File: src/rtl/mux_rr_arbiter_if.sv
// Bundle between four requesters and the round-robin mux arbiter.
// The master side presents requests and data; the slave side returns grant and muxed data.
interface mux_rr_arbiter_if #(
  parameter int DW = 1
);
  logic [3:0]      req;
  logic [4*DW-1:0] data;
  logic [3:0]      gnt;
  logic [1:0]      sel;
  logic [DW-1:0]   dout;
  logic            dout_valid;
  logic            busy;

  modport master (
    output req, data,
    input  gnt, sel, dout, dout_valid, busy
  );

  modport slave (
    input  req, data,
    output gnt, sel, dout, dout_valid, busy
  );
endinterface

File: src/rtl/mux_rr_arbiter.sv
// Round-robin arbiter driving a shared 4:1 mux: registered one-hot grant and select,
// a registered mux output with a valid flag, and a hold limit when others are waiting.
module mux_rr_arbiter #(
  parameter int DW       = 1,
  parameter int MAX_HOLD = 4
) (
  input logic              clk,
  input logic              rst,
  mux_rr_arbiter_if.slave  bus
);

  typedef enum logic {IDLE, GRANT} state_t;

  localparam logic [3:0] HOLD_MAX = 4'(MAX_HOLD);

  state_t        state, state_n;
  logic [1:0]    ptr, ptr_n;
  logic [3:0]    hold_cnt, hold_n;
  logic [3:0]    gnt_r, gnt_n;
  logic [1:0]    sel_r, sel_n;
  logic [DW-1:0] dout_r;
  logic          valid_r;
  logic          busy_r;

  logic [3:0]    others;
  logic          release_g;
  logic [2:0]    pick_idle, pick_rel;

  // Returns {found, index}: first set bit scanning p+1 .. p+4 (mod 4).
  function automatic logic [2:0] pick(input logic [3:0] r, input logic [1:0] p);
    logic [2:0] res;
    logic [1:0] idx;
    res = '0;
    for (int i = 1; i <= 4; i++) begin
      idx = p + 2'(i);
      if (!res[2] && r[idx]) res = {1'b1, idx};
    end
    return res;
  endfunction

  // NOTE: every signal written here gets a default first, so no path leaves it unassigned and no latch is inferred.
  always_comb begin
    state_n   = state;
    ptr_n     = ptr;
    hold_n    = hold_cnt;
    gnt_n     = gnt_r;
    sel_n     = sel_r;

    others    = bus.req & ~gnt_r;
    release_g = !bus.req[sel_r] || ((hold_cnt == HOLD_MAX) && (|others));
    pick_idle = pick(bus.req, ptr);
    pick_rel  = pick(others, sel_r);

    case (state)
      IDLE: begin
        gnt_n = '0;
        if (pick_idle[2]) begin
          state_n = GRANT;
          gnt_n   = 4'b0001 << pick_idle[1:0];
          sel_n   = pick_idle[1:0];
          hold_n  = 4'd1;
        end
      end
      GRANT: begin
        if (release_g) begin
          ptr_n = sel_r;
          // The releasing requester is excluded, so a drop-and-reassert cannot win straight back.
          if (pick_rel[2]) begin
            gnt_n  = 4'b0001 << pick_rel[1:0];
            sel_n  = pick_rel[1:0];
            hold_n = 4'd1;
          end else begin
            state_n = IDLE;
            gnt_n   = '0;
            hold_n  = '0;
          end
        end else if (hold_cnt == HOLD_MAX) begin
          hold_n = 4'd1;
        end else begin
          hold_n = hold_cnt + 4'd1;
        end
      end
      default: begin
        state_n = IDLE;
        gnt_n   = '0;
      end
    endcase
  end

  // NOTE: sequential state uses non-blocking assignments so every register samples pre-edge values.
  always_ff @(posedge clk or posedge rst) begin
    if (rst) begin
      state    <= IDLE;
      ptr      <= 2'd3;
      hold_cnt <= '0;
      gnt_r    <= '0;
      sel_r    <= '0;
      dout_r   <= '0;
      valid_r  <= 1'b0;
      busy_r   <= 1'b0;
    end else begin
      state    <= state_n;
      ptr      <= ptr_n;
      hold_cnt <= hold_n;
      gnt_r    <= gnt_n;
      sel_r    <= sel_n;
      busy_r   <= (state_n == GRANT);
      valid_r  <= |gnt_r;
      if (|gnt_r) dout_r <= bus.data[int'(sel_r)*DW +: DW];
    end
  end

  assign bus.gnt        = gnt_r;
  assign bus.sel        = sel_r;
  assign bus.dout       = dout_r;
  assign bus.dout_valid = valid_r;
  assign bus.busy       = busy_r;

endmodule

File: src/flat_wrapper.sv
// flat-port wrapper written by rule: the top's interface ports become plain ports
module mux_rr_arbiter_flat 
#(
  parameter int DW       = 1,
  parameter int MAX_HOLD = 4
)
  (clk, rst, bus_req, bus_data, bus_gnt, bus_sel, bus_dout, bus_dout_valid, bus_busy);
  mux_rr_arbiter_if #(.DW(DW)) bus_i ();
  input logic clk;
  input logic rst;
  input wire logic [$bits(bus_i.req)-1:0] bus_req;
  input wire logic [$bits(bus_i.data)-1:0] bus_data;
  output wire logic [$bits(bus_i.gnt)-1:0] bus_gnt;
  output wire logic [$bits(bus_i.sel)-1:0] bus_sel;
  output wire logic [$bits(bus_i.dout)-1:0] bus_dout;
  output wire logic [$bits(bus_i.dout_valid)-1:0] bus_dout_valid;
  output wire logic [$bits(bus_i.busy)-1:0] bus_busy;
  assign bus_i.req = bus_req;
  assign bus_i.data = bus_data;
  assign bus_gnt = bus_i.gnt;
  assign bus_sel = bus_i.sel;
  assign bus_dout = bus_i.dout;
  assign bus_dout_valid = bus_i.dout_valid;
  assign bus_busy = bus_i.busy;
  mux_rr_arbiter #(.DW(DW), .MAX_HOLD(MAX_HOLD)) u_core (.clk(clk), .rst(rst), .bus(bus_i));
endmodule
File: config.mk
export PLATFORM = asap7
export DESIGN_NAME = mux_rr_arbiter_flat
export DESIGN_NICKNAME = d
export VERILOG_FILES = /design/src/rtl/mux_rr_arbiter_if.sv /design/src/rtl/mux_rr_arbiter.sv /design/src/flat_wrapper.sv
export SDC_FILE = /design/constraint.sdc
export NUM_CORES = 1
export LEC_CHECK = 0
export BUFFER_PORTS_ARGS = -buffer_cell BUFx2_ASAP7_75t_R
export CELL_PAD_IN_SITES_DETAIL_PLACEMENT = 0
export CELL_PAD_IN_SITES_GLOBAL_PLACEMENT = 1
export CORE_UTILIZATION = 35
export CORNER = TC
export CTS_CLUSTER_DIAMETER = 50
export DETAILED_ROUTE_END_ITERATION = 8
export PLACE_DENSITY = 0.74
export SYNTH_ARGS = -nofsm -noshare
export SYNTH_HDL_FRONTEND = slang
export SYNTH_SLANG_ARGS = --single-unit
File: constraint.sdc
# times in ps, capacitances in fF
create_clock -name clk -period 330 [get_ports clk]
set_input_delay 82.5 -clock clk [delete_from_list [all_inputs] [get_ports clk]]
set_output_delay 82.5 -clock clk [all_outputs]
set_load 10 [all_outputs]
* After elaboration in Yosys (flattened, before gate mapping)
Index checks and enable logic that the tools add are counted.
Storage, ports and cells: register bits after elaboration 15, output and inout port bits 9
Operators by class: muxes and demuxes 43, reductions and logical operators 19, $lt $le $gt $ge 8, bitwise operators 3, shift-type cells 3, $add $sub $neg 7, equal/unequal tests 4
Operator list (count):
- $lt A2 B3 Y1 const B | 8
- $mux W3 | 8
- $mux W4 | 6
- $bmux W1 S2 | 9
- $pmux W4 S2 | 2
- $mux W1 | 13
- $add A2 B2 Y2 const B | 4
- $reduce_or A4 Y1 | 2
- $shl A1 B2 Y4 const A | 2
- $logic_and A1 B1 Y1 | 7
- $logic_not A1 Y1 | 7
- $mux W2 | 3
- $add A2 B1 Y2 const B | 2
- $add A4 B1 Y4 const B | 1
- $and A4 B4 Y4 | 1
- $eq A4 B3 Y1 const B | 1
- $ne A2 B2 Y1 const B | 2
- $not A4 Y4 | 1
- $pmux W2 S2 | 1
- $shiftx A4 B3 Y1 | 1
- $reduce_and A3 Y1 | 1
- $ne A2 B1 Y1 const B | 1
- $pmux W1 S2 | 1
- $reduce_and A2 Y1 | 1
- 2 further kinds | 2

* Depth between registers and ports, before layout
Gate-level depths: netlist of the first run.
depth in word-level cells 18, depth in mapped cells 6, depth with buffers taken out 5

* Worst setup path before layout of the first run
Ideal clock, no wire load.
kind register -> register, from register u_core.sel_r[1], in the netlist u_core.bus.sel[1], to register u_core.gnt_r[1], in the netlist u_core.bus.gnt[1], arrival time 259.9 ps, required time 306.9 ps, cell stages (with the launch flop) 6, path buffers 0, path slack 47.0 ps, cell sequence DFFASRHQNx1 -> INVx2 -> OA211x2 -> AOI211x1 -> AND2x2 -> AO221x1
Between the ends: cells in the longest elaborated chain, start to end 17, elaborated cells between the ends (all ways) 30
RTL lines:
- from (decl) | line mux_rr_arbiter.sv:20 | logic [1:0] sel_r, sel_n;
- from (signal assigned) | line mux_rr_arbiter.sv:106 | sel_r <= sel_n;
- $add A2 B1 Y2 | line mux_rr_arbiter.sv:35 | idx = p + 2'(i);
- $bmux W1 S2 | line mux_rr_arbiter.sv:36 | if (!res[2] && r[idx]) res = {1'b1, idx};
- $mux W1 (not written as such) | line mux_rr_arbiter.sv:36
- $mux W3 | line mux_rr_arbiter.sv:36
- $logic_not A1 Y1 | line mux_rr_arbiter.sv:36
- $logic_and A1 B1 Y1 | line mux_rr_arbiter.sv:36
- $mux W3 | line mux_rr_arbiter.sv:36
- $logic_not A1 Y1 | line mux_rr_arbiter.sv:36
- $logic_and A1 B1 Y1 | line mux_rr_arbiter.sv:36
- $mux W3 | line mux_rr_arbiter.sv:36
- $logic_not A1 Y1 | line mux_rr_arbiter.sv:36
- $logic_and A1 B1 Y1 | line mux_rr_arbiter.sv:36
- $mux W3 | line mux_rr_arbiter.sv:36
- $shl A1 B2 Y4 | line mux_rr_arbiter.sv:69 | gnt_n = 4'b0001 << pick_rel[1:0];
- $mux W4 | line mux_rr_arbiter.sv:68 | if (pick_rel[2]) begin
- $mux W4 | line mux_rr_arbiter.sv:65 | if (release_g) begin
- $pmux W4 S2 | line mux_rr_arbiter.sv:54 | case (state)
- to (signal assigned) | line mux_rr_arbiter.sv:105 | gnt_r <= gnt_n;
- to (decl) | line mux_rr_arbiter.sv:19 | logic [3:0] gnt_r, gnt_n;
Parallel ways exist; a longest one is shown, timed or not. The select of a mux whose other input is x is not followed. A chain may end at the register's enable or synchronous reset.

* Final worst setup path of the first run
from register u_core.sel_r[0], in the netlist u_core.bus.sel[0], to output port bus_sel[0]
RTL lines:
- to (decl) | line flat_wrapper.sv:14 | output wire logic [$bits(bus_i.sel)-1:0] bus_sel;
No word-level cell between the ends.

==> results.toml, run 1 <==
[outcome]
run_status = "completed"

[sta]
finalWorstPathRequiredPeriod_ps = 303
fin_crit_sh_pct = 91.9
grt_setup_unrepaired = "false"
timing.max_slew.rel_slack_pct = 68.5
fin_worst_skew_ps = 2.85
slew_violations = 0
final-setup-viol-count = 0
hold_violations = 0
least_margin_pin_slew_ps = 101
max_clock_freq_mhz = 3300
hold-worst-slack_ps = 43.7
fin_setup_tns_ps = 0

[synthesis]
post_synth_fa_ha_maj_area_fraction_pct = 0
synth.area.top_cells = "DFFASRHQNx1_ASAP7_75t_R 31%, OA21x2_ASAP7_75t_R 7.8%, NAND2x1_ASAP7_75t_R 7.2%"
synth_top_cell_area_share_pct = 31.1
synth-xor-area-share_pct = 0.876
main_combinational_cell_family_by_area_after_synthesis = "compound AO/OA/AOI/OAI gates"
ys_seq_elements = 15
ys_types = 32
post_synthesis_cell_type_with_the_largest_combined_area = "DFFASRHQNx1_ASAP7_75t_R"
synth-seq-area-share_pct = 31.1
postSynthCellCount = 143
fraction_of_the_mapped_netlist_area_in_simple_logic_gates_pct = 24.4
post_synth_instance_area_sq_um = 18.3
dominantRegCellSynth = "DFFASRHQNx1_ASAP7_75t_R"
ys_warn_count = 1
ys_top_cells_by_count = "17 x INVx1_ASAP7_75t_R, 15 x DFFASRHQNx1_ASAP7_75t_R, 15 x NAND2x1_ASAP7_75t_R"
complex_gate_fraction_of_the_synthesized_area_pct = 35.7
synth.most_common_cell = "INVx1_ASAP7_75t_R"
synthesized_area_divided_by_synthesized_cell_count_sq_um = 0.128
postSynth.asyncResetShare_pct = 100

[flow_run]
maxCapViolations = 0

[final_layout]
fillers = 288
multiInputGateArea_sq_um = 11.2
regArea_sq_um = 5.69
num-nets-final = 189
layout-drive-gt1-share_pct = 41.6
layout.cell_area.non_filler_sq_um = 21.8
antenna-diode-count = 0
area_delta_synth_final_pct = 19.3

[cts]
clock_sink_count = 15
clock_latency_ps = 43
clk_transition_reported_paths_ps = 28
cts_htree_levels = 1
post_cts_resized = 0
tritoncts.num_buffers = 3
tritoncts = "built"
postCtsHoldBufs = 0
clk_root_buffer_cell = "BUFx2_ASAP7_75t_R"
post_cts.repair.setup_buffers = 0
clock_path_buffers = 2

[die]
fp.dieArea_sq_um = 85.2
boundaryPins = 19
dieHeight_um = 9.23
chipWidth_um = 9.23
initial_utilization_pct = 36.3
row_count = 26
total_core_area_sq_um = 50.4

[detailed_routing]
drt-initial-drc-count = 38
drt-total-wl_um = 401
routed_via_density = 6.40
drt_first_pass_iters = 3
detailroute.via_count = 1472
post_drt_wl_per_cell_um = 1.74
drt_drc_violations_left = 0
final_antenna_net_count = 0

[grt]
gr-usage-all-layers_pct = 5.79
vias_in_the_first_global_route = 1351
grt_pass1_wl_um = 636
pin_count_of_the_biggest_net_entering_global_routing = 13
overflow = 0

[worst_setup_path]
crit-reg2reg-capture = "u_core.bus.gnt[1]$_DFFE_PP0P_"
reg2regPathDepth = 5
worst_path_max_delay_cell = "DFFASRHQNx1_ASAP7_75t_R"
crit_path_end_kind = "output port"
criticalPathCategory = "register to output port"
largest_fanout_on_the_critical_path = 11
rrSetupSlack_ps = 41
critical_path.max_stage_delay_ps = 100
timing.critical_path.arrival_ps = 221
crit_chain = "INVx2 -> BUFx2"
cp_data_required_time_ps = 248
worst_r2r_startpoint = "u_core.bus.sel[1]$_DFFE_PP0P_"
worst_setup_path_start_kind = "register"

[place]
dp.final_hpwl_um = 317
routabilityCongestion = 0.539
placed_area_sq_um = 21.5
io_buffers = 18

[pwr]
cellPowerDensity_mw_per_mm2 = 22700
p_leak_nw = 14.3
worst_ir_drop_vdd_mv = 3.73

[hold_path]
timing.hold.worst.class = "primary input to async pin"
-- final cells by class --
| type | count | area share [%] |
|---|---|---|
| Timing Repair Buffer | 22 | 7.61 |
| Clock buffer | 4 | 1.34 |
| Sequential cell | 15 | 26.0 |
| Inverter | 19 | 3.94 |
| Tie cell | 15 | 3.00 |
| Multi-Input combinational cell | 103 | 51.1 |
| Tap cell | 52 | 6.94 |
-- cell usage in the layout, fill, tap and decap left out --
cell	n
OA31x2_ASAP7_75t_R	3
AO21x1_ASAP7_75t_R	12
DFFASRHQNx1_ASAP7_75t_R	15
AO21x2_ASAP7_75t_R	1
INVx1_ASAP7_75t_R	17
BUFx2_ASAP7_75t_R	22
NOR3x1_ASAP7_75t_R	1
AO22x2_ASAP7_75t_R	1
AO211x2_ASAP7_75t_R	2
OA21x2_ASAP7_75t_R	14
INVx2_ASAP7_75t_R	2
AND4x2_ASAP7_75t_R	1
NOR2x1_ASAP7_75t_R	3
AND2x2_ASAP7_75t_R	10
OA211x2_ASAP7_75t_R	6
AO32x1_ASAP7_75t_R	5
AO221x1_ASAP7_75t_R	1
XNOR2x2_ASAP7_75t_R	1
AO221x2_ASAP7_75t_R	1
AOI21x1_ASAP7_75t_R	2
OAI21x1_ASAP7_75t_R	1
BUFx3_ASAP7_75t_R	4
AOI211x1_ASAP7_75t_R	3
NAND2x1_ASAP7_75t_R	15
AND3x1_ASAP7_75t_R	3
OR2x2_ASAP7_75t_R	5
AND4x1_ASAP7_75t_R	4
OR4x1_ASAP7_75t_R	1
TIEHIx1_ASAP7_75t_R	15
OR3x1_ASAP7_75t_R	6
AO31x2_ASAP7_75t_R	1
-- kinds of logic (layout without fill, tap and decap cells) --
logic type,count (synthesis),after routing
other cells,1,15
flops,15,15
simple gates,49,49
buf+inv,24,45
compound gates,53,53
xor+xnor,1,1
-- worst max path at each step --
stage,startpoint,slack (ps),cells past startpoint,end
finish,u_core.bus.sel[0]$_DFFE_PP0P_,27,2,bus_sel[0]
floorplan,u_core.bus.sel[1]$_DFFE_PP0P_,47,5,u_core.bus.gnt[1]$_DFFE_PP0P_
global placement,bus_req[2],21,6,u_core.bus.gnt[1]$_DFFE_PP0P_
CTS,u_core.bus.sel[0]$_DFFE_PP0P_,26,2,bus_sel[0]
detailed placement,bus_req[2],19,6,u_core.bus.gnt[1]$_DFFE_PP0P_
global route,u_core.bus.sel[0]$_DFFE_PP0P_,19,2,bus_sel[0]
-- metal layers --
layer	global-route usage [%]	vias to the layer above	routed length, um
M5	1.74	0	14
M1	-	563	-
M3	11.2	101	186
M2	13.6	789	164
M7	0	-	0
M4	1.57	19	34
M6	0	0	0
-- state kept, by name, summed over array words and instances, names as in the netlist --
| signal | flops |
|---|---|
| u_core.bus.dout | 1 |
| u_core.bus.dout_valid | 1 |
| u_core.bus.gnt | 4 |
| u_core.bus.sel | 2 |
| u_core.hold_cnt | 4 |
| u_core.ptr | 2 |
| u_core.state | 1 |
-- power breakdown --
part / internal (mW) / leakage [nW] / switching (mW) / total (mW)
registers: 0.0887 / 2.64 / 0.0332 / 0.122
logic: 0.155 / 11.4 / 0.189 / 0.343
clock network: 0.0124 / 0.273 / 0.0175 / 0.0299
total: 0.256 / 14.3 / 0.239 / 0.495
-- per-stage QoR --
stage	setup WS, ps	utilization [%]	power (mW)	instances
3_5_place_dp	18.9	42.7	0.466	226
4_1_cts	26.4	43.3	0.496	230
2_1_floorplan	47.0	-	0.422	157
5_1_grt	18.8	43.3	0.513	230
6_report	26.8	43.3	0.495	230
3_3_place_gp	21.0	42.7	0.464	226
-- critical path, delay by kind of cell, from the launching register on --
kind	cells	cell delay, ps
flip-flops	1	100
buffers and inverters	2	75
(Power assumes the default switching activity.)
==> inputs of run 2 (changes only) <==
Settings changed: CORE_UTILIZATION 35 to 40, PLACE_DENSITY 0.74 to 0.81.
==> run 2 against run 1 <==
- via count increased by 3.3%
- hold slack improved by 13 ps
- cell count is 1.7% lower
- final area fell by 0.53%
- utilization rose by 6.7 points
- register-to-register slack gained 5 ps
- first-iteration DRC count shrank 39%
- highest routed layer unchanged
==> results.toml, run 2 (synthesized netlist as in run 1, its figures left out) <==
[outcome]
run_status = "completed"

[sta]
least_margin_pin_slew_ps = 99.6
grt_setup_unrepaired = "false"
timing.max_slew.rel_slack_pct = 68.9
final-setup-viol-count = 0
fin_setup_tns_ps = 0
fin_worst_skew_ps = 3.49
hold_violations = 0
hold-worst-slack_ps = 57.2
fin_crit_sh_pct = 92.5
finalWorstPathRequiredPeriod_ps = 305
max_clock_freq_mhz = 3270
slew_violations = 0

[die]
boundaryPins = 19
total_core_area_sq_um = 43.4
initial_utilization_pct = 42.2
dieHeight_um = 8.77
chipWidth_um = 8.77
row_count = 24
fp.dieArea_sq_um = 76.8

[place]
place_inst = 222
placed_area_sq_um = 21.4
dp.final_hpwl_um = 321
io_buffers = 18
routabilityCongestion = 0.517

[grt]
vias_in_the_first_global_route = 1402
pin_count_of_the_biggest_net_entering_global_routing = 16
gr-usage-all-layers_pct = 6.78
overflow = 0
grt_pass1_wl_um = 671

[final_layout]
finalNonFillerCells = 226
antenna-diode-count = 0
area_delta_synth_final_pct = 18.6
most_common_cell_after_layout_fill_and_taps_aside = "BUFx2_ASAP7_75t_R"
num-nets-final = 189
layout.cell_area.non_filler_sq_um = 21.7
layout_common_cells = "22 x BUFx2_ASAP7_75t_R, 17 x INVx1_ASAP7_75t_R, 15 x NAND2x1_ASAP7_75t_R, 15 x DFFASRHQNx1_ASAP7_75t_R, 15 x TIEHIx1_ASAP7_75t_R"
layout-drive-gt1-share_pct = 41.6

[hold_path]
timing.hold.worst.class = "primary input to async pin"

[worst_setup_path]
worst_setup_path_start_kind = "register"
timing.critical_path.arrival_ps = 223
cp_data_required_time_ps = 248
rrSetupSlack_ps = 45
largest_fanout_on_the_critical_path = 11
crit_path_end_kind = "output port"
reg2regPathDepth = 5
criticalPathCategory = "register to output port"

[detailed_routing]
m2_length_um = 157
drt-total-wl_um = 418
drt-initial-drc-count = 23
m3_length_um = 213
detailroute.wirelength.m4_um = 41
drt_drc_violations_left = 0
drt_first_pass_iters = 2
routed_via_density = 6.73
post_drt_wl_per_cell_um = 1.85
detailroute.via_count = 1521
final_antenna_net_count = 0
top_layer_used = "M5"

[cts]
post_cts_resized = 0
post_cts.repair.setup_buffers = 0
clk_root_buffer_cell = "BUFx2_ASAP7_75t_R"
cts_htree_levels = 1
clock_path_buffers = 2
clock_latency_ps = 44
clock_sink_count = 15
tritoncts.num_buffers = 3
clk_transition_reported_paths_ps = 30
tritoncts = "built"
postCtsHoldBufs = 0

[flow_run]
maxCapViolations = 0

[pwr]
total_power_uw = 500
worst_ir_drop_vdd_mv = 3.06
cellPowerDensity_mw_per_mm2 = 23000
p_leak_nw = 14.3
-- run 2: cell counts in the layout (fill, tap and decap cells not counted) --
No cell type changed its count.
-- run 2: critical path: stages (launching register included) --
cell and delay [ps]:
DFFASRHQNx1_ASAP7_75t_R 100, INVx2_ASAP7_75t_R 31, BUFx2_ASAP7_75t_R 44
-- run 2: layout make-up --
class	instances	area [sq um]
Inverter	19	0.860
Tap cell	48	1.40
Tie cell	15	0.656
Fill cell	256	21.7
Clock buffer	4	0.292
Sequential cell	15	5.69
Multi-Input combinational cell	103	11.2
Timing Repair Buffer	22	1.66
-- run 2: routing by layer --
layer,vias to the layer above,track usage (%)
M4,11,2.04
M3,106,14.3
M1,563,-
M2,841,15.3
M5,0,0.898
M6,0,0
M7,-,0
-- run 2: power breakdown --
| group | internal [mW] | switching, mW | total, mW |
|---|---|---|---|
| combinational | 0.157 | 0.190 | 0.346 |
| clock | 0.0124 | 0.0184 | 0.0308 |
| sequential | 0.0887 | 0.0342 | 0.123 |
| total | 0.258 | 0.242 | 0.500 |
-- run 2: per-stage QoR --
step / utilization (%) / setup WS, ps
finish: 50.1 / 24.6
global route: 50.1 / 18.8
CTS: 50.1 / 24.7
detailed placement: 49.4 / 17.8
global placement: 49.4 / 21.8
floorplan: - / 47.0
-- run 2: path summary, 6_finish.rpt --
| check | startpoint | endpoint |
|---|---|---|
| max in group asynchronous | rst | u_core.ptr[0]$_DFFE_PP1P_ |
| max reg2reg | u_core.bus.gnt[0]$_DFFE_PP0P_ | u_core.bus.gnt[1]$_DFFE_PP0P_ |
| min | rst | u_core.hold_cnt[2]$_DFFE_PP0P_ |
| min reg2reg | u_core.ptr[0]$_DFFE_PP1P_ | u_core.ptr[0]$_DFFE_PP1P_ |
| min in group clk | u_core.ptr[0]$_DFFE_PP1P_ | u_core.ptr[0]$_DFFE_PP1P_ |
| max | u_core.bus.sel[0]$_DFFE_PP0P_ | bus_sel[0] |
==> inputs of run 3 (changes only) <==
==> constraint.sdc (replaced) <==
# times in ps, capacitances in fF
create_clock -name clk -period 330 [get_ports clk]
set_input_delay 82.5 -clock clk [delete_from_list [all_inputs] [get_ports clk]]
set_output_delay 82.5 -clock clk [all_outputs]
set_load 1 [all_outputs]
==> run 3 against run 2 <==
- sequential power about the same
- register-to-register slack got worse by 5 ps
- die area unchanged
- clock power is 2% lower
- count of clock-buffer cells in the layout stayed put
- critical path type is now register to register
- critical endpoint is now u_core.hold_cnt[1]$_DFFE_PP0P_
- largest power group unchanged
==> results.toml, run 3 (synthesized netlist as in run 1, its figures left out) <==
[detailed_routing]
routed_via_density = 6.50
post_drt_wl_per_cell_um = 1.80
drt-initial-drc-count = 39
drt_first_pass_iters = 3
detailroute.via_count = 1470
drt-total-wl_um = 406
final_antenna_net_count = 0
drt_drc_violations_left = 0

[cts]
clk_root_buffer_cell = "BUFx2_ASAP7_75t_R"
clock_path_buffers = 2
clock_sink_count = 15
cts_htree_levels = 1
post_cts.repair.setup_buffers = 0
post_cts_resized = 0
tritoncts.num_buffers = 3
postCtsHoldBufs = 0
clk_transition_reported_paths_ps = 29
tritoncts = "built"
clock_latency_ps = 44

[sta]
grt_setup_unrepaired = "false"
fin_setup_tns_ps = 0
timing.max_slew.rel_slack_pct = 56.1
fin_crit_sh_pct = 87.9
hold_violations = 0
worst_slack_ps = 40.0
fin_worst_skew_ps = 3.52
max_clock_freq_mhz = 3450
least_margin_pin_slew_ps = 141
slew_violations = 0
final-setup-viol-count = 0
finalWorstPathRequiredPeriod_ps = 290

[die]
chipWidth_um = 8.77
total_core_area_sq_um = 43.4
dieHeight_um = 8.77
fp.dieArea_sq_um = 76.8
row_count = 24
boundaryPins = 19
initial_utilization_pct = 42.2

[final_layout]
antenna-diode-count = 0
area_delta_synth_final_pct = 18.6
layout-drive-gt1-share_pct = 41.6
regArea_sq_um = 5.69
num-nets-final = 189
layout_common_cells = "22 x BUFx2_ASAP7_75t_R, 17 x INVx1_ASAP7_75t_R, 15 x NAND2x1_ASAP7_75t_R, 15 x DFFASRHQNx1_ASAP7_75t_R, 15 x TIEHIx1_ASAP7_75t_R"
multiInputGateArea_sq_um = 11.2
most_common_cell_after_layout_fill_and_taps_aside = "BUFx2_ASAP7_75t_R"
fillers = 246

[worst_setup_path]
worst_setup_path_start_kind = "register"
criticalPathCategory = "register to register"
timing.critical_path.arrival_ps = 330
rrSetupSlack_ps = 40
worst_r2r_startpoint = "u_core.bus.sel[0]$_DFFE_PP0P_"
reg2regPathDepth = 5
timing.critical_path.from = "u_core.bus.sel[0]$_DFFE_PP0P_"
crit-reg2reg-capture = "u_core.hold_cnt[1]$_DFFE_PP0P_"
largest_fanout_on_the_critical_path = 11
crit_path_end_kind = "register"
cp-endpoint = "u_core.hold_cnt[1]$_DFFE_PP0P_"
cp_data_required_time_ps = 370

[place]
preCtsSetupSlack_ps = 17.0
routabilityCongestion = 0.520
io_buffers = 18
dp.final_hpwl_um = 315

[grt]
vias_in_the_first_global_route = 1439
grt_pass1_wl_um = 654
gr-usage-all-layers_pct = 6.59
overflow = 0
pin_count_of_the_biggest_net_entering_global_routing = 16

[pwr]
p_sw_uw = 190
pwr-share-comb_pct = 66.0
cell_internal_pwr_uw = 258
cellPowerDensity_mw_per_mm2 = 20600
switching_share_pct = 42.4
p_leak_nw = 14.4
power.share.sequential_pct = 27.3
clock_network_fraction_of_total_power_pct = 6.7
worst_ir_drop_vdd_mv = 3.47

[outcome]
run_status = "completed"

[hold_path]
timing.hold.worst.class = "register to register"

[flow_run]
maxCapViolations = 0
## run 3: cell counts in the layout (fill, tap and decap cells not counted)
No cell type changed its count.
## run 3: worst min-delay path by stage
stage / from / end / slack, ps / depth (start not counted)
after floorplan: u_core.ptr[0]$_DFFE_PP1P_ / u_core.ptr[0]$_DFFE_PP1P_ / 61 / 1
after global placement: u_core.ptr[0]$_DFFE_PP1P_ / u_core.ptr[0]$_DFFE_PP1P_ / 64 / 1
after detailed placement: u_core.ptr[0]$_DFFE_PP1P_ / u_core.ptr[0]$_DFFE_PP1P_ / 66 / 1
after CTS: u_core.ptr[0]$_DFFE_PP1P_ / u_core.ptr[0]$_DFFE_PP1P_ / 65 / 1
after global routing: u_core.ptr[0]$_DFFE_PP1P_ / u_core.ptr[0]$_DFFE_PP1P_ / 68 / 1
final: u_core.ptr[0]$_DFFE_PP1P_ / u_core.ptr[0]$_DFFE_PP1P_ / 65 / 1
## run 3: layout make-up
type                    count  area share (%)
clock buffers               4            1.34
inverters                  19            3.96
multi-input cells         103            51.4
flip-flops and latches     15            26.2
well taps                  48            6.44
tie cells                  15            3.02
repair buffers             22            7.65
## run 3: routing by layer
layer	global-route usage, %	vias up	wire (um)
M6	0	0	0
M2	14.7	809	149
M7	0	-	0
M1	-	563	-
M3	13.6	83	207
M5	0.898	0	9
M4	2.57	15	40
## run 3: worst max-delay path, stage by stage, from the launching register on
cell,delay (ps)
DFFASRHQNx1_ASAP7_75t_R,101
NAND2x1_ASAP7_75t_R,32
OA211x2_ASAP7_75t_R,37
AOI211x1_ASAP7_75t_R,28
OA211x2_ASAP7_75t_R,59
AO21x2_ASAP7_75t_R,26
## run 3: per-stage QoR
stage | std cells | hold slack [ps] | cell area (sq um) | total power [mW] | util (%)
6_report | 226 | 64.6 | 21.7 | 0.448 | 50.1
5_1_grt | 226 | 67.8 | 21.7 | 0.466 | 50.1
4_1_cts | 226 | 64.9 | 21.7 | 0.449 | 50.1
3_5_place_dp | 222 | 66.1 | 21.4 | 0.419 | 49.4
3_3_place_gp | 222 | 64.4 | 21.4 | 0.416 | 49.4
2_1_floorplan | 157 | 61.1 | 18.9 | 0.371 | -
## run 3: power groups by stage
| stage | registers (mW) | clock network (mW) | logic, mW |
|---|---|---|---|
| 2_1_floorplan | 0.114 | 0 | 0.257 |
| 5_1_grt | 0.124 | 0.0328 | 0.309 |
| 3_5_place_dp | 0.123 | 0 | 0.296 |
| 6_report | 0.122 | 0.0302 | 0.296 |
| 3_3_place_gp | 0.124 | 0 | 0.292 |
| 4_1_cts | 0.122 | 0.0310 | 0.296 |
